$ cat config.mk
export PLATFORM = asap7
export DESIGN_NAME = vga_timing_gen
export DESIGN_NICKNAME = d
export VERILOG_FILES = /design/src/rtl/vga_timing_gen.sv
export SDC_FILE = /design/constraint.sdc
export NUM_CORES = 1
export LEC_CHECK = 0
export CORE_UTILIZATION = 36
export CORNER = BC
export CTS_CLUSTER_SIZE = 25
export DETAILED_ROUTE_END_ITERATION = 16
export DONT_BUFFER_PORTS = 1
export GPL_TIMING_DRIVEN = 0
export PLACE_DENSITY_LB_ADDON = 0.1
export SLEW_MARGIN = 20
export SYNTH_ARGS = -nofsm -noshare
export SYNTH_HDL_FRONTEND = slang
export SYNTH_SLANG_ARGS = --single-unit
export TNS_END_PERCENT = 20
$ cat constraint.sdc
# times in ps, capacitances in fF
create_clock -name clk -period 230 [get_ports clk]
set_clock_uncertainty 10 [all_clocks]
set_input_delay 46 -clock clk [delete_from_list [all_inputs] [get_ports clk]]
set_output_delay 46 -clock clk [all_outputs]
set_load 1 [all_outputs]
$ cat src/rtl/vga_timing_gen.sv
// VGA raster timing: free-running pixel/line counters with registered sync,
// visible-region and coordinate outputs, plus combinational end-of-line/frame strobes.
module vga_timing_gen #(
  parameter int H_ACTIVE = 640,
  parameter int H_FP     = 16,
  parameter int H_SYNC   = 96,
  parameter int H_BP     = 48,
  parameter int V_ACTIVE = 480,
  parameter int V_FP     = 10,
  parameter int V_SYNC   = 2,
  parameter int V_BP     = 33,
  parameter int HS_POL   = 0,
  parameter int VS_POL   = 0,
  parameter int CW       = 10
) (
  input  logic          clk,
  input  logic          rst_n,
  input  logic          en,
  output logic [CW-1:0] h_count,
  output logic [CW-1:0] v_count,
  output logic          hsync,
  output logic          vsync,
  output logic          active,
  output logic [CW-1:0] x,
  output logic [CW-1:0] y,
  output logic          line_end,
  output logic          frame_end
);

  localparam int H_TOTAL = H_ACTIVE + H_FP + H_SYNC + H_BP;
  localparam int V_TOTAL = V_ACTIVE + V_FP + V_SYNC + V_BP;

  localparam logic [CW-1:0] H_LAST       = CW'(H_TOTAL - 1);
  localparam logic [CW-1:0] V_LAST       = CW'(V_TOTAL - 1);
  localparam logic [CW-1:0] H_VIS_LAST   = CW'(H_ACTIVE - 1);
  localparam logic [CW-1:0] V_VIS_LAST   = CW'(V_ACTIVE - 1);
  localparam logic [CW-1:0] H_SYNC_FIRST = CW'(H_ACTIVE + H_FP);
  localparam logic [CW-1:0] H_SYNC_LAST  = CW'(H_ACTIVE + H_FP + H_SYNC - 1);
  localparam logic [CW-1:0] V_SYNC_FIRST = CW'(V_ACTIVE + V_FP);
  localparam logic [CW-1:0] V_SYNC_LAST  = CW'(V_ACTIVE + V_FP + V_SYNC - 1);
  localparam logic          HS_ON        = (HS_POL != 0);
  localparam logic          VS_ON        = (VS_POL != 0);

  logic [CW-1:0] h_count_q, h_count_d;
  logic [CW-1:0] v_count_q, v_count_d;
  logic          hsync_q, hsync_d;
  logic          vsync_q, vsync_d;
  logic          active_q, active_d;
  logic [CW-1:0] x_q, x_d;
  logic [CW-1:0] y_q, y_d;

  logic h_last, v_last, h_in_sync, v_in_sync, h_vis, v_vis;

  always_comb begin
    h_last    = (h_count_q == H_LAST);
    v_last    = (v_count_q == V_LAST);
    h_in_sync = (h_count_q >= H_SYNC_FIRST) && (h_count_q <= H_SYNC_LAST);
    v_in_sync = (v_count_q >= V_SYNC_FIRST) && (v_count_q <= V_SYNC_LAST);
    h_vis     = (h_count_q <= H_VIS_LAST);
    v_vis     = (v_count_q <= V_VIS_LAST);

    line_end  = rst_n & en & h_last;
    frame_end = line_end & v_last;

    h_count_d = h_count_q;
    v_count_d = v_count_q;
    if (en) begin
      if (h_last) begin
        h_count_d = '0;
        v_count_d = v_last ? '0 : v_count_q + CW'(1);
      end else begin
        h_count_d = h_count_q + CW'(1);
      end
    end

    // Output registers sample the pre-edge counters every cycle, regardless of en.
    hsync_d  = h_in_sync ? HS_ON : ~HS_ON;
    vsync_d  = v_in_sync ? VS_ON : ~VS_ON;
    active_d = h_vis & v_vis;
    x_d      = active_d ? h_count_q : '0;
    y_d      = active_d ? v_count_q : '0;

    if (!rst_n) begin
      h_count_d = '0;
      v_count_d = '0;
      hsync_d   = ~HS_ON;
      vsync_d   = ~VS_ON;
      active_d  = 1'b0;
      x_d       = '0;
      y_d       = '0;
    end
  end

  always_ff @(posedge clk) begin
    h_count_q <= h_count_d;
    v_count_q <= v_count_d;
    hsync_q   <= hsync_d;
    vsync_q   <= vsync_d;
    active_q  <= active_d;
    x_q       <= x_d;
    y_q       <= y_d;
  end

  assign h_count = h_count_q;
  assign v_count = v_count_q;
  assign hsync   = hsync_q;
  assign vsync   = vsync_q;
  assign active  = active_q;
  assign x       = x_q;
  assign y       = y_q;

endmodule

==> summary by stage, run 1 <==
Critical path
The setup check on the worst reg-to-reg path leaves a slack of 1 ps. The critical path crosses 3 cells after its start point. The biggest fanout along the worst timing path is 6. The start point of the critical path is v_count[0]. Grouping stages by cell kind, the critical path spends the most delay in simple AND/OR/NAND/NOR gates. The signal on the critical path passes through AND4x1 > AND5x1 > AND3x1. The capture point of the critical path is frame_end. The sort of element at the start of the critical path is a flip-flop. The number of buffers and inverters on the critical path is 0. The kind of critical path is reg2out.

The arrival time of data at the critical path endpoint is 178 ps. The nature of the critical path endpoint is a primary output. The required arrival time at the worst endpoint is 174 ps. The critical path's slowest cell is DFFHQNx1_ASAP7_75t_R. The largest single stage delay on the critical path is 57 ps. The endpoint of the lowest-slack register-to-register path is v_count[8]. The number of cells on the worst reg-to-reg path is 7.

The worst register-to-register path begins at h_count[4].

Worst hold path
The worst hold path depth is 2. The min-delay analysis places its worst path in the category in2reg.

Cells and area
0 antenna diodes ended up in the layout. The count of non-filler cells in the finished layout is 276. Counting the fill cells in the layout gives 337. The final standard cell utilization of the core is 0.427. Relative to the synthesized area, the layout overhead comes to 14.3%.

In the final layout, the share of cells above drive strength 1 is 0.236. The final-stage net count is 218. The finished cells cover 28.6 sq um. In the layout the commonest cells are 48 x INVx1_ASAP7_75t_R, 42 x DFFHQNx1_ASAP7_75t_R, 34 x AND3x1_ASAP7_75t_R, 12 x BUFx3_ASAP7_75t_R, 11 x BUFx2_ASAP7_75t_R.

The most common library cell in the layout ignoring fill and taps is INVx1_ASAP7_75t_R.

Clock tree
The clock root buffer is BUFx2_ASAP7_75t_R. Clock-pin slew was measured on the worst setup and hold paths at 30 ps. The CTS tree is built. The maximum clock insertion buffer count is 2. After clock tree synthesis, the flow added hold-fix buffers numbering 0. For this design, the sink count on the clock tree is 43. The number of levels the H-tree was split into is 2. Counting the buffers created by CTS gives 5. At the later pin of the worst-skew pair, clock insertion delay measures 41 ps.

STA
The total of endpoints with negative setup slack in the final report is 1. After layout, the worst setup slack is -4.47 ps. The number of pins exceeding their max-slew limit in the final report was 0. The maximum clock frequency is 4260 MHz. The hold violation count in the final report is 0. Counting I/O delays and the setup requirement, the final critical path takes 234 ps. The final hold slack is 4.62 ps.

Of the available clock period, the critical path in the final layout requires 1.02. For the pin with the worst max-slew slack, the measured transition is 41.5 ps. Setup repair after global routing could not meet its margin everywhere. The tightest slew margin relative to the limit is 0.870.

Die
The starting utilization of the core area is 0.373. The floorplan has 30 rows. The floorplan step set the die height to 10.3 um. The area enclosed by the die boundary is 107 sq um.

The number of top-level pins is 48. The area of the core region is 66.9 sq um. The floorplan die width is 10.3 um.

Synth
The dominant combinational cell family by area after synthesis is simple AND/OR/NAND/NOR gates. After synthesis the netlist holds a flip-flop and latch count of 43. The combined area of all synthesized cells is 25.0 sq um. The synthesized-area fraction occupied by and/or/nand/nor cells is 0.295.

The portion of the post-synthesis area used by sequential elements is 0.502. The post-synthesis area per instance is 0.127 sq um. The largest total area in the synthesized netlist belongs to DFFHQNx1_ASAP7_75t_R. The compound-gate portion of the synthesized area is 0.0426.

The warning count from the yosys run is 1. The synthesized net count is 200. By area the synthesized netlist is led by DFFHQNx1_ASAP7_75t_R 50%, AND3x1_ASAP7_75t_R 12%, INVx1_ASAP7_75t_R 8.4%. Synthesis produced 197 cells. The xor and xnor area share after synthesis is 0.0461. Synthesis instantiated 25 different standard cells from the library. The share of synthesized area in the top cell type comes to 0.502.

The synthesized-area fraction occupied by adder cells is 0.

GRT
The number of global-route vias before repair is 1,480. Entering global routing, the biggest net connects 15 pins. Summed over all layers, the global routing overflow is 0. The global-route wire length before repair is 748 um. The total track usage is 0.0546.

Power and ir drop
The worst-case IR drop observed on VDD is 0.00387 V. The total power divided by cell area is 16,200 nW/um^2. The leakage power total is 18.1 nW.

The design draws 0.000464 W.

Detailed routing
The average vias per placed instance is 5.92. For this run, design rule violations remaining after detail routing come to 0. Wires add up to 472 um.

The number of nets still failing antenna checks after routing is 0. The detailed router finished its first iteration with 38 violations. The number of iterations in the first detailed-routing pass is 2.

The post-detailed-route wirelength per cell is 1.71 um. The total number of vias is 1,635.

Placement
The number of placed instances, taps included, is 257. The count of buffers from port buffering is 0. Summed over all nets, the half-perimeter wirelength after detailed placement is 359 um. The cell area after placement is 26.7 sq um.

At the end of routability-driven placement, the weighted congestion stood at 0.511.

Status
The run finished, with violations left. The final reports fail on negative setup slack.

Job
The max-capacitance violation count is 0.
-- power breakdown --
part           switching, W  internal (W)  total (W)
registers        0.00000215      0.000283   0.000285
clock network     0.0000982     0.0000657   0.000164
logic            0.00000867    0.00000599  0.0000147
-- final cells by class --
type / instances / area [sq um] / area share
multi-input combinational: 96 / 9.65 / 0.338
timing repair buffer: 12 / 1.11 / 0.0388
sequential: 43 / 12.6 / 0.440
buffer: 7 / 0.525 / 0.0184
inverter: 49 / 2.16 / 0.0755
tie: 1 / 0.0437 / 0.00153
clock inverter: 2 / 0.175 / 0.00613
clock buffer: 6 / 0.598 / 0.0209
tap: 60 / 1.75 / 0.0613
-- per-stage QoR --
stage          setup TNS [ps]  setup slack, ps
3_5_place_dp                0             1.91
6_report                -4.47            -4.47
3_3_place_gp                0             2.18
4_1_cts                 -7.77            -5.99
5_1_grt                 -29.3            -10.7
2_1_floorplan               0             14.9
-- worst reg2reg max path, delay by kind of cell (launching register included) --
kind | cells | stage delay [ps]
flops | 1 | 42
compound gates | 2 | 32
buf+inv | 2 | 35
simple gates | 3 | 102
-- per-layer routing --
| metal | GRT usage | wire [um] | up-vias |
|---|---|---|---|
| M6 | 0 | 0 | 0 |
| M2 | 0.123 | 198 | 850 |
| M5 | 0.0156 | 20 | 0 |
| M3 | 0.0993 | 201 | 100 |
| M4 | 0.0296 | 52 | 30 |
| M7 | 0 | 0 | - |
| M1 | - | - | 655 |
-- worst min-delay path by stage --
| stage | end | startpoint |
|---|---|---|
| after floorplan | h_count[8] | h_count[8] |
| after global placement | h_count[2] | h_count[2] |
| after detailed placement | h_count[8] | h_count[8] |
| after CTS | v_count[2] | rst_n |
| after global routing | v_count[2] | rst_n |
| final | v_count[2] | rst_n |
-- registers in the layout (all words and copies together) (netlist names) --
signal / count
hsync: 1
v_count: 10
active: 1
h_count: 10
y: 10
vsync: 1
x: 10
-- kinds of logic (layout without fill, tap and decap cells) --
logic type / Yosys count / in the layout
xor gates and xnor gates: 7 / 7
AOI/OAI and AO/OA: 10 / 10
DFF: 43 / 43
other: 1 / 1
and+or+nand+nor: 79 / 79
buffers and inverters: 57 / 76
-- synth_stat cells, drive strengths merged --
| cell type | number |
|---|---|
| AND2 | 6 |
| AND3 | 34 |
| AND4 | 4 |
| AND5 | 1 |
| AO21 | 3 |
| BUF | 8 |
| DFFHQN | 43 |
| INV | 49 |
| NAND2 | 8 |
| NOR2 | 3 |
| OA21 | 1 |
| OA211 | 2 |
| OAI21 | 4 |
| OR2 | 5 |
| OR3 | 6 |
| OR4 | 8 |
| OR5 | 4 |
| TIELO | 1 |
| XNOR2 | 7 |
-- what timing repair did --
item	4_1_cts	5_1_grt
resized for setup	2	3
endpoints found under the setup margin	2	2
setup buffers	10	2
pin swaps	5	4
Note: power is estimated with default switching activity, not from simulation.
==> run 2: changes to the inputs <==
- HOLD_SLACK_MARGIN: default -> 8.0
- SLEW_MARGIN: 20 -> 10
==> run 2 against run 1 <==
The run still ends with negative setup slack unresolved. Maximum frequency shrank 0.26%. First-iteration DRC count is 18% lower. Power rose by 0.13%. Via count down 0.31%. Utilization up 0.22 points. Sequential share of layout area down 0.22 points. Critical path depth is the same. Final area grew 0.51%. Worst hold slack improved by 5.7 ps.
==> summary by stage, run 2 (same netlist as run 1, synthesis figures left out) <==
Clock tree
The maximum clock insertion buffer count is 2 (unchanged). The sink count of the clock tree is 43 (unchanged). The number of levels the H-tree was split into is 2 (unchanged). The clock-pin slew reported for the worst setup and hold paths after clock tree synthesis is 31 ps (about the same).

The later-pin clock latency in the skew report is 41 ps (about the same). The root buffer cell chosen for the clock tree is BUFx2_ASAP7_75t_R. The TritonCTS buffer count was 5 (unchanged). TritonCTS built the clock tree.

Detailed routing
The number of nets still failing antenna checks after routing is 0 (unchanged). The total DRC errors in the routed layout is 0 (unchanged). The average vias per placed instance came to 5.86 (-1.0%).

The number of iterations in the first detailed-routing pass is 3 (+1). The initial detailed-routing violation count is 31 (-18%). The total number of vias is 1,630 (-0.31%).

The post-detailed-route wirelength per cell is 1.71 um (about the same). The total wirelength of the detailed-routed design is 475 um (+0.64%).

Critical path
The arrival time of data at the critical path endpoint came to 179 ps (about the same). The slowest stage of the critical path belongs to the cell DFFHQNx1_ASAP7_75t_R. The required arrival time at the worst endpoint is 174 ps (about the same). The signal on the critical path passes through AND4x1 > AND5x1 > AND3x1.

The kind of critical path is reg2out. The delay contributed by the slowest stage of the critical path is 57 ps (about the same). STA classifies the critical path endpoint as a primary output. The sort of element at the start of the critical path is a flip-flop. The biggest fanout along the worst timing path is 6 (unchanged).

Cells and area
The top cell types in the final layout, fill and taps aside, are 48 x INVx1_ASAP7_75t_R, 42 x DFFHQNx1_ASAP7_75t_R, 34 x AND3x1_ASAP7_75t_R, 13 x BUFx2_ASAP7_75t_R, 12 x BUFx3_ASAP7_75t_R. The fraction of layout instances using a drive strength above 1 was 0.243 (+0.00701). The most common library cell in the layout ignoring fill and taps is INVx1_ASAP7_75t_R. From synthesis to final layout, the design area changed by 14.9%. The final-stage net count was 220 (+0.92%). The diode insertion count for antenna repair was 0 (unchanged).

Placement
The estimated wirelength of the detail-placed design is 359 um (unchanged). The count of buffers from port buffering is 0 (unchanged). The last weighted congestion value of the routability-driven placer is 0.511 (unchanged).

Die
The starting utilization of the core area is 0.373 (unchanged). The area of the core region was 66.9 sq um (unchanged). The row count is 30 (unchanged). The number of top-level pins is 48 (unchanged).

The area enclosed by the die boundary was 107 sq um (unchanged). The height of the die came to 10.3 um (unchanged). The floorplan die width is 10.3 um (unchanged).

STA
Setup repair after global routing could not meet its margin everywhere. The number of pins exceeding their max-slew limit in the final report came to 0 (unchanged). The worst path setup slack after routing is -5.08 ps (-0.615 ps). The maximum clock frequency is 4250 MHz (-0.26%). The tightest slew margin relative to the limit is 0.868 (-0.00216). The total of endpoints with negative setup slack in the final report is 1 (unchanged). The final sum of negative setup slack came to -5.08 ps (-0.615 ps). The portion of the clock cycle consumed by the worst path in the final layout is 1.02 (+0.00267). The slew at the pin closest to its max-slew limit is 42.2 ps (+0.690 ps). The minimum clock period is 235 ps (+0.615 ps). The hold violation count in the final report is 0 (unchanged).

Status
The checks that failed: negative setup slack. The flow ran to the end, but the final reports show violations.

GRT
The global-route wire length before repair is 752 um (+0.53%). The total track usage is 0.0548 (+0.000198). The number of global-route vias before repair is 1,490 (+0.68%).

The leftover overflow at the end of global routing was 0 (unchanged). The pin count of the biggest net entering global routing came to 15 (unchanged).

Power and ir drop
The leakage power total is 18.2 nW (+0.48%). The worst ir drop on vdd came to 0.00386 V (-0.21%). The total power after layout was 0.000464 W (+0.13%). The total power divided by cell area was 16,200 nW/um^2 (-0.38%).

Worst hold path
The path class of the tightest hold or removal check is in2reg.

Job
The max-capacitance violation count is 0 (unchanged).
-- run 2: critical path, delay by kind of cell (launching register included) --
family / cells / cell delay [ps]
DFF: 1 / 57
and+or+nand+nor: 3 / 81
-- run 2: worst paths after layout --
path / startpoint / endpoint / slack, ps / cells past startpoint
setup reg to reg: h_count[4] / v_count[8] / 1 / 7
hold reg to reg: h_count[2] / h_count[2] / 42 / 2
hold / removal: en / h_count[0] / 10 / 2
setup / recovery: v_count[0] / frame_end / -5 / 3
-- run 2: where the power goes --
part           internal, W  switching [W]
sequential        0.000283     0.00000215
clock            0.0000657      0.0000981
combinational   0.00000655     0.00000886
-- run 2: timing repair --
action / 4_1_cts / 5_1_grt
hold endpoints to repair: 4 / 0
resized for setup: 2 / 3
setup buffers: 10 / 2
pin swaps: 5 / 4
hold buffers: 2 / 0
endpoints found under the setup margin: 2 / 2
-- run 2: final cells by class --
class                      count  area [sq um]
clock buffer                   6         0.598
fill                         335          38.2
multi-input combinational     96          9.65
tie                            1        0.0437
buffer                         7         0.525
clock inverter                 2         0.175
sequential                    43          12.6
tap                           60          1.75
timing repair buffer          14          1.25
inverter                      49          2.16
-- run 2: metrics by stage --
stage                     hold WS [ps]  std cells   util  area [sq um]  setup slack, ps
after floorplan                   38.1        197      -          25.0             14.9
after global placement            39.6        257  0.400          26.7             2.18
after detailed placement          39.8        257  0.400          26.7             1.91
after CTS                         10.4        277  0.427          28.6            -5.99
after global routing              8.08        278  0.429          28.7            -10.7
final                             10.4        278  0.429          28.7            -5.08
-- run 2: layer usage --
| layer | wire, um | GRT usage | vias up | part of all wire |
|---|---|---|---|---|
| M1 | - | - | 659 | - |
| M2 | 199 | 0.124 | 848 | 0.42 |
| M3 | 203 | 0.0995 | 94 | 0.43 |
| M4 | 52 | 0.0288 | 29 | 0.11 |
| M5 | 20 | 0.0156 | 0 | 0.042 |
| M6 | 0 | 0 | 0 | 0 |
| M7 | 0 | 0 | - | 0 |
==> run 3: changes to the inputs <==
- BUFFER_PORTS_ARGS: default -> -buffer_cell BUFx2_ASAP7_75t_R
- DONT_BUFFER_PORTS: 1 -> default
==> run 3 against run 2 <==
The run still ends with negative setup slack unresolved. Critical path type unchanged. Die area is the same. Count of clock-buffer cells in the layout rose by 2. Utilization up 5.7 points. Maximum frequency is 4.1% lower. Sequential cell count is the same. Worst setup slack worse by 10 ps.
==> summary by stage, run 3 (same netlist as run 1, synthesis figures left out) <==
Status
The flow ran to the end, but the final reports show violations. The checks that failed: negative setup slack.

Critical path
The required arrival time at the worst endpoint is 174 ps (about the same). The biggest fanout along the worst timing path is 6 (unchanged). The kind of cell adding the most delay to the critical path is simple AND/OR/NAND/NOR gates.

The count of buffering cells on the critical path with inverters included is 1 (+1). Among all stages on the critical path, the largest delay is contributed by DFFHQNx1_ASAP7_75t_R. The setup path with the least slack is of type reg2out. The arrival time of data at the critical path endpoint is 189 ps (+10 ps). Walking the worst path, the cells encountered are AND4x1 > AND5x1 > AND3x1 > BUFx3. The delay contributed by the slowest stage of the critical path is 57 ps (about the same).

STA classifies the critical path endpoint as a primary output. The sort of element at the start of the critical path is a flip-flop.

Die
The starting utilization of the core area came to 0.373 (unchanged). The number of top-level pins is 48 (unchanged). The row count is 30 (unchanged). The area enclosed by the die boundary was 107 sq um (unchanged).

The floorplan die width is 10.3 um (unchanged). The height of the die is 10.3 um (unchanged). The area of the core region is 66.9 sq um (unchanged).

Power and ir drop
The worst ir drop on vdd is 0.00521 V (+35%). The leakage power total is 22.0 nW (+21%). The design internal power is 0.000414 W (+17%).

The sequential share of power is 0.547 (-0.067). The total power divided by cell area is 16,000 nW/um^2 (-1.0%). The clock network fraction of design power was 0.417 (+0.064). The net switching share of the total power was 0.205 (-0.0300). The combinational fraction of design power was 0.036 (+0.003). The switching power of the nets is 0.000107 W (-2.1%).

STA
The slew at the pin closest to its max-slew limit is 43.3 ps (+1.14 ps). The number of pins exceeding their max-slew limit in the final report is 0 (unchanged). The maximum clock frequency came to 4080 MHz (-4.1%).

The hold violation count in the final report is 0 (unchanged). Setup repair after global routing could not meet its margin everywhere. The worst path setup slack after routing is -15.2 ps (-10.1 ps). The tightest slew margin relative to the limit came to 0.865 (-0.00357). The minimum clock period is 245 ps (+10.1 ps). The total of endpoints with negative setup slack in the final report is 3 (+2). The portion of the clock cycle consumed by the worst path in the final layout is 1.07 (+0.0439).

Clock tree
The TritonCTS buffer count is 5 (unchanged). The root buffer cell chosen for the clock tree is BUFx2_ASAP7_75t_R. The clock-pin slew reported for the worst setup and hold paths after clock tree synthesis is 30 ps (-2 ps). The number of levels the H-tree was split into came to 2 (unchanged). The later-pin clock latency in the skew report was 40 ps (about the same). The sink count of the clock tree came to 43 (unchanged). The CTS tree is built. The maximum clock insertion buffer count is 2 (unchanged).

Placement
The number of placed cells counting well taps was 304 (+18%). The estimated wirelength of the detail-placed design is 359 um (-0.25%). The last weighted congestion value of the routability-driven placer was 0.524 (+2.6%).

The count of buffers from port buffering is 47 (+47). The minimum setup slack after placement was -8.41 ps (-10.3 ps).

Cells and area
Leaving out fill and tap cells, the most frequent cell in the layout is BUFx2_ASAP7_75t_R. The count of non-filler cells in the finished layout was 325 (+17%). The diode insertion count for antenna repair was 0 (unchanged). The fill cell total of the finished layout is 365 (+9.0%). The final standard cell utilization of the core is 0.486 (+0.0571). In the layout the commonest cells are 57 x BUFx2_ASAP7_75t_R, 48 x INVx1_ASAP7_75t_R, 42 x DFFHQNx1_ASAP7_75t_R, 34 x AND3x1_ASAP7_75t_R, 16 x BUFx3_ASAP7_75t_R. The final-stage net count is 267 (+21%). Relative to the synthesized area, the layout overhead comes to 30.2%. The fraction of layout instances using a drive strength above 1 came to 0.377 (+0.134).

Worst hold path
In this run the worst hold path is classified as in2reg.

Detailed routing
The number of nets still failing antenna checks after routing is 0 (unchanged). The total DRC errors in the routed layout was 0 (unchanged). The total number of vias is 1,787 (+9.6%). The post-detailed-route wirelength per cell is 1.47 um (-14%).

The initial detailed-routing violation count came to 26 (-16%). The total wirelength of the detailed-routed design was 479 um (+0.84%). The number of iterations in the first detailed-routing pass is 2 (-1).

The average vias per placed instance was 5.50 (-6.2%).

Job
The max-capacitance violation count was 0 (unchanged).

GRT
The pin count of the biggest net entering global routing is 14 (-1). The total track usage is 0.0556 (+0.000838). The leftover overflow at the end of global routing is 0 (unchanged). The number of global-route vias before repair came to 1,661 (+11%). The global-route wire length before repair is 775 um (+3.1%).
==> run 3: final timing paths <==
check	to	depth (start not counted)	start	slack (ps)
worst min register to register	x[6]	2	h_count[6]	41
worst max-delay path	frame_end	4	v_count[4]	-15
worst min-delay path	v_count[9]	3	rst_n	23
worst max register to register	v_count[8]	7	h_count[4]	-0.3
==> run 3: metal layers <==
layer	routed length, um	vias to the layer above	part of all wire	track usage
M7	0	-	0	0
M6	0	0	0	0
M5	19	0	0.040	0.0199
M4	36	28	0.075	0.0221
M3	209	98	0.44	0.0978
M2	213	908	0.44	0.133
M1	-	753	-	-
==> run 3: tightest hold or removal path, delay by kind of cell <==
family                 cells  cell delay, ps
AO/OA/AOI/OAI              1              15
buffers and inverters      1              15
AND/OR/NAND/NOR            1              11
==> run 3: final cells by class <==
cell class / count / area (sq um) / share of cell area
flip-flops and latches: 43 / 12.6 / 0.386
multi-input cells: 96 / 9.65 / 0.297
repair buffers: 61 / 4.74 / 0.146
inverters: 49 / 2.16 / 0.0663
well taps: 60 / 1.75 / 0.0538
clock buffers: 8 / 1.11 / 0.0341
plain buffers: 7 / 0.525 / 0.0161
tie cells: 1 / 0.0437 / 0.00134
==> run 3: power by group through the flow <==
stage	Clock, W	Sequential (W)	Combinational (W)
finish	0.000217	0.000285	0.0000189
global route	0.000227	0.000285	0.0000198
CTS	0.000221	0.000285	0.0000191
detailed placement	0	0.000296	0.0000190
global placement	0	0.000296	0.0000190
floorplan	0	0.000296	0.0000131
==> run 3: through the flow <==
step / cell area, sq um / hold WS (ps) / total power (W) / setup TNS (ps)
floorplan: 25.0 / 38.1 / 0.000309 / 0
global placement: 30.2 / 40.4 / 0.000315 / -16.2
detailed placement: 30.2 / 40.0 / 0.000315 / -14.4
CTS: 32.3 / 22.2 / 0.000525 / -29.9
global route: 32.5 / 21.5 / 0.000532 / -44.2
finish: 32.5 / 23.2 / 0.000521 / -26.6
==> run 3: repair_timing <==
| action | CTS | global route |
|---|---|---|
| gates resized for setup | 4 | 3 |
| pin swaps | 4 | 5 |
| setup endpoints to repair | 2 | 2 |
| hold buffers | 0 | 0 |
| setup buffers | 10 | 4 |
